`config.mk`:
```
export PLATFORM = ihp-sg13g2
export DESIGN_NAME = pag_refill_ctl
export DESIGN_NICKNAME = d
export VERILOG_FILES = /design/src/rtl/pag_refill_ctl.sv
export SDC_FILE = /design/constraint.sdc
export NUM_CORES = 1
export LEC_CHECK = 0
export BUFFER_PORTS_ARGS = -buffer_cell sg13g2_buf_2
export CAP_MARGIN = 20
export CORE_MARGIN = 25
export CORE_UTILIZATION = 47
export CTS_BUF_LIST = sg13g2_buf_4
export DETAILED_ROUTE_END_ITERATION = 8
export GPL_TIMING_DRIVEN = 0
export PLACE_DENSITY = 0.79
export RECOVER_POWER = 100
export SLEW_MARGIN = 25
export SYNTH_ARGS = -nofsm -noshare
export SYNTH_HDL_FRONTEND = slang
export SYNTH_SLANG_ARGS = --single-unit
```
`constraint.sdc`:
```
create_clock -name clk -period 1.2 [get_ports clk]
set_clock_uncertainty 0.2 [all_clocks]
set_input_delay 0.24 -clock clk [delete_from_list [all_inputs] [get_ports clk]]
set_output_delay 0.24 -clock clk [all_outputs]
set_load 0.01 [all_outputs]
```
`src/rtl/pag_refill_ctl.sv`:
```
// Page-refill sequencer for the MBox paging board: checks the page table lookup, refills a
// missing entry from the user/exec process table in core, and reports page OK or a held fail.
module pag_refill_ctl #(
  parameter int unsigned MAX_REFILL = 1
) (
  input  logic        clk,
  input  logic        reset_h,
  input  logic        ebox_req_h,
  input  logic        vma_user_h,
  input  logic        vma_write_h,
  input  logic [8:0]  vma_page_h,
  input  logic [12:0] ubr_h,
  input  logic [12:0] ebr_h,
  input  logic        pt_match_h,
  input  logic        pt_access_h,
  input  logic        pt_writable_h,
  output logic        mem_req_h,
  output logic [21:0] mem_adr_h,
  input  logic        mem_ack_h,
  input  logic        mem_data_valid_h,
  input  logic [35:0] mem_data_h,
  input  logic        mem_par_err_h,
  output logic        pt_wr_h,
  output logic        pt_dir_wr_h,
  output logic [17:0] pt_wr_data_h,
  output logic        refill_busy_h,
  output logic        page_ok_h,
  output logic        page_fail_h,
  output logic [4:0]  pf_code_h,
  input  logic        pf_clear_h
);

  localparam int unsigned CntW = (MAX_REFILL < 1) ? 1 : $clog2(MAX_REFILL + 1);
  localparam logic [CntW-1:0] MaxCnt = CntW'(MAX_REFILL);

  localparam logic [4:0] CodeNoAccess = 5'o21;
  localparam logic [4:0] CodeWrProt   = 5'o12;
  localparam logic [4:0] CodeIllegal  = 5'o25;
  localparam logic [4:0] CodeParity   = 5'o36;

  typedef enum logic [2:0] {
    StIdle,
    StLookup,
    StReq,
    StWait,
    StWrite,
    StFail
  } state_e;

  state_e          state_q;
  logic            user_q;
  logic            write_q;
  logic [8:0]      page_q;
  logic [CntW-1:0] refill_cnt_q;
  logic [17:0]     half_word;

  // Word bit 0 is the MSB, so the left half (bits 0-17) sits in mem_data_h[35:18].
  assign half_word = page_q[0] ? mem_data_h[17:0] : mem_data_h[35:18];

  always_ff @(posedge clk) begin
    if (reset_h) begin
      state_q       <= StIdle;
      user_q        <= 1'b0;
      write_q       <= 1'b0;
      page_q        <= '0;
      refill_cnt_q  <= '0;
      mem_req_h     <= 1'b0;
      mem_adr_h     <= '0;
      pt_wr_h       <= 1'b0;
      pt_dir_wr_h   <= 1'b0;
      pt_wr_data_h  <= '0;
      refill_busy_h <= 1'b0;
      page_ok_h     <= 1'b0;
      page_fail_h   <= 1'b0;
      pf_code_h     <= '0;
    end else begin
      page_ok_h   <= 1'b0;
      pt_wr_h     <= 1'b0;
      pt_dir_wr_h <= 1'b0;
      unique case (state_q)
        StIdle: begin
          if (ebox_req_h) begin
            user_q       <= vma_user_h;
            write_q      <= vma_write_h;
            page_q       <= vma_page_h;
            refill_cnt_q <= '0;
            state_q      <= StLookup;
          end
        end
        StLookup: begin
          if (pt_match_h) begin
            if (!pt_access_h) begin
              page_fail_h <= 1'b1;
              pf_code_h   <= CodeNoAccess;
              state_q     <= StFail;
            end else if (write_q && !pt_writable_h) begin
              page_fail_h <= 1'b1;
              pf_code_h   <= CodeWrProt;
              state_q     <= StFail;
            end else begin
              page_ok_h <= 1'b1;
              state_q   <= StIdle;
            end
          end else if (refill_cnt_q < MaxCnt) begin
            mem_req_h     <= 1'b1;
            mem_adr_h     <= user_q ? {ubr_h, 1'b0, page_q[8:1]} : {ebr_h, 1'b1, page_q[8:1]};
            refill_busy_h <= 1'b1;
            state_q       <= StReq;
          end else begin
            page_fail_h <= 1'b1;
            pf_code_h   <= CodeIllegal;
            state_q     <= StFail;
          end
        end
        StReq: begin
          // Data arriving with the ack is dropped; memory must present it again in WAIT.
          if (mem_ack_h) begin
            mem_req_h <= 1'b0;
            state_q   <= StWait;
          end
        end
        StWait: begin
          if (mem_data_valid_h) begin
            if (mem_par_err_h) begin
              refill_busy_h <= 1'b0;
              page_fail_h   <= 1'b1;
              pf_code_h     <= CodeParity;
              state_q       <= StFail;
            end else if (!half_word[17]) begin
              refill_busy_h <= 1'b0;
              page_fail_h   <= 1'b1;
              pf_code_h     <= CodeNoAccess;
              state_q       <= StFail;
            end else begin
              pt_wr_data_h <= half_word;
              pt_wr_h      <= 1'b1;
              pt_dir_wr_h  <= 1'b1;
              state_q      <= StWrite;
            end
          end
        end
        StWrite: begin
          refill_cnt_q  <= refill_cnt_q + CntW'(1);
          refill_busy_h <= 1'b0;
          state_q       <= StLookup;
        end
        StFail: begin
          if (pf_clear_h) begin
            page_fail_h <= 1'b0;
            pf_code_h   <= '0;
            state_q     <= StIdle;
          end
        end
        default: state_q <= StIdle;
      endcase
    end
  end

endmodule
```
==> summary.md <==
| Metric | Value |
|---|---|
| Fin. Hold Viols | 0 |
| Synthesis-stage register bit count | 64 |
| Routed len/inst | 27.3 um |
| Ant. Diodes | 0 |
| Initial Util | 0.481 |
| Worst skew pair latency | 0.28 ns |
| Die area | approximately 27,000 um^2 |
| Finished Layout Cells | between 600 and 700 |
| Num tapcells | 0 |
| Cells after Synth | 365 |
| Synth Area per Inst | 17.2 um^2 |
| Core ar. | 13,100 um^2 |
| Slowest cell on the critical path | dfrbpq_2 |
| Final net count | around 720 |
| Hold slack | about 0.013 ns |
| Die width | 166 um |
| Most common cell after layout, fill and taps aside | buf_2 |
| Worst Setup SP | state_q[0] |
| CTS Buf Count | 17 |
| Crit-path max FO | 5 |
| Std-Cell Rows | 30 |
| Global-route usage over all layers | 0.0818 |
| Tot Pwr | slightly above 5 mW |
| Clock slew at reported path FFs | 0.04 ns |
| CP Capture Type | register |
| FF+latch area | 3140 um^2 |
| Synthesis-to-finish area growth | 54.6% |
| Slew of the pin with the lowest slew margin | approximately 0.29 ns |
| Max_slew headroom | 0.884 |
| Number of iterations in the first detailed-routing pass | 4 |
| Top cells by area, synth | dfrbpq_1 (50%), mux2_1 (11%), nor2_1 (7.6%), nand2_1 (5.4%), nor3_2 (4.7%) |
| Final setup viols | 48 |
| Max_cap viols | 0 |
| Layout cell share with drive strength beyond 1 | 0.397 |
| Area of the multi-input gates | 3040 um^2 |
| Htree depth | 4 |
| Type of origin of the critical path | register |
| CTS Buffer Depth | 2 |
| Fillers | 603 |
| DR iter-0 viols | 162 |
| Post-DRT Antenna Nets | 0 |
| Unrepaired setup endpoints after global routing | true |
| Static leakage | about 290 nW |
| CP max stage delay | 0.20 ns |
| Final period util | 1.17 |
| Status | finished with violations |
| Power Density | 523 nW/um^2 |
| Tmin final | 1.41 ns |
| Max Fclk | between 0.7 and 0.8 GHz |
| Commonest non-fill, non-tap cells in the layout | buf_2 (89), buf_1 (84), tiehi (64), dfrbpq_1 (60), nor2_2 (38) |
| Port Buffer Count | ~130 |
| Worst Path Arrival | 1.37 ns |
| Max-slew violations | 0 |
| Placed Cells | roughly 600 |
| Reg2reg start | state_q[0] |
| CTS Sinks | 64 |
| Max-fanout violation count | 1 |
| Post-synth cell types | 28 |
| CTS tree | built |
| DRC | 0 |
| Critical path type | reg2reg |
| Worst Hold Launch | ebox_req_h |
| CP required | between 1 and 1.5 ns |
| Violated checks | max-fanout violations, negative setup slack |
| CTS root buf | buf_4 |
| Detailed Route WL | 17.4 mm |
| Top-area cell type share of the netlist area | 0.499 |
| Largest net degree at the start of global routing | 17 |
| DP HPWL | 12.9 mm |
| Vias/cell | 5.27 |
| First-pass GRT wire length | 25.2 mm |
| Cell Area, Synth | 6290 um^2 |
| Die Ht | 166 um |
| Vias | 3,355 |
| Peak supply drop | 7650 uV |
| Register area share after synthesis | 0.499 |
| Critical-path cell list | nor2b_2 > buf_8 > buf_16 > nand3_1 > nand4_1 > buf_4 > mux2_1 |
| Gr ovfl total | 0 |
| Initial antenna violation count | 0 |
| Leading area contributor after synthesis | dfrbpq_1 |
| Vias in the first global route | between 3,000 and 4,000 |
| GPL Wtd Cong | between 0.5 and 0.6 |
| HP Class | in2reg |
| YS warnings | 1 |
| Worst setup margin | -0.208 ns |
| Ports | 134 |
kinds of logic (layout without fill, tap and decap cells):
logic type / Yosys count / in the layout / share of synthesized area
flops: 64 / 64 / 0.499
compound gates: 46 / 46 / 0.0704
mux: 37 / 37 / 0.107
buf+inv: 41 / 250 / 0.0742
simple gates: 175 / 175 / 0.246
other cells: 1 / 64 / 0.00115
xor+xnor: 1 / 1 / 0.00231
sequential cells by signal, indices dropped and copies added (netlist names):
register	cells
mem_adr_h	22
mem_req_h	1
page_fail_h	1
page_ok_h	1
page_q	9
pf_code_h	4
pt_dir_wr_h	1
pt_wr_data_h	18
refill_busy_h	1
refill_cnt_q	1
state_q	3
user_q	1
write_q	1
layout make-up:
type                       instances  share of cell area
buffer                            23              0.0392
clock buffer                      17              0.0254
inverter                          11             0.00616
multi-input combinational        259               0.312
sequential                        64               0.323
tie                               64              0.0478
timing repair buffer             199               0.246
synth_stat cells:
| cell type | count |
|---|---|
| nand2_1 | 47 |
| tiehi | 1 |
| a21o_1 | 1 |
| nor3_2 | 18 |
| buf_1 | 13 |
| a21oi_1 | 31 |
| buf_8 | 9 |
| nand4_1 | 4 |
| nand2b_1 | 1 |
| a221oi_1 | 3 |
| nor2_2 | 2 |
| and2_1 | 7 |
| nor2b_2 | 1 |
| nand3_1 | 1 |
| inv_1 | 11 |
| mux2_1 | 37 |
| o21ai_1 | 8 |
| nor2b_1 | 9 |
| buf_2 | 3 |
| nand2b_2 | 1 |
| nor3_1 | 14 |
| and4_1 | 2 |
| a22oi_1 | 3 |
| buf_4 | 5 |
| nor2_1 | 66 |
| dfrbpq_1 | 64 |
| nor4_1 | 2 |
| xor2_1 | 1 |
final timing paths:
check	end	slack, ns	cells after the start
hold reg to reg	mem_adr_h[5]	0.10	2
setup / recovery	pf_code_h[4]	-0.21	7
setup reg to reg	pf_code_h[4]	-0.21	7
hold / removal	refill_cnt_q	0.01	4
power breakdown:
| group | internal (mW) | switching [mW] | total (mW) |
|---|---|---|---|
| Clock | 0.514 | 0.499 | 1.01 |
| Combinational | 0.540 | 0.444 | 0.984 |
| Sequential | 3.04 | 0.0442 | 3.09 |
| Total | 4.10 | 0.987 | 5.09 |
worst max-delay path: cells and delay by family (launching register included):
kind / cells / cell delay, ns
mux: 1 / 0.15
simple gates: 3 / 0.43
buf+inv: 3 / 0.31
flops: 1 / 0.20
per-layer routing:
layer / GRT usage / wire length (um) / vias up
Metal5: 0 / 21 / -
Metal4: 0.00224 / 634 / 5
Metal3: 0.108 / 6220 / 110
Metal2: 0.232 / 10500 / 1491
Metal1: - / - / 1749
what timing repair did:
| item | CTS | global route |
|---|---|---|
| hold buffers | 12 | 0 |
| setup buffers | 23 | 16 |
| setup endpoints to repair | 62 | 61 |
| cloned | 0 | 0 |
| resized for setup | 125 | 54 |
| endpoints found under the hold margin | 12 | 0 |
| pin swaps | 47 | 24 |
metrics by stage:
step | setup WS [ns] | TNS (ns) | area [um^2] | util
6_report | -0.208 | -3.63 | 9720 | 0.744
5_1_grt | -0.303 | -7.64 | 9720 | 0.744
4_1_cts | -0.182 | -4.92 | 9430 | 0.722
2_1_floorplan | -0.00241 | -0.0120 | 6740 | -
3_3_place_gp | -0.162 | -3.95 | 7950 | 0.608
3_5_place_dp | -0.786 | -26.50 | 8120 | 0.621
Note: power is estimated with default switching activity, not from simulation.
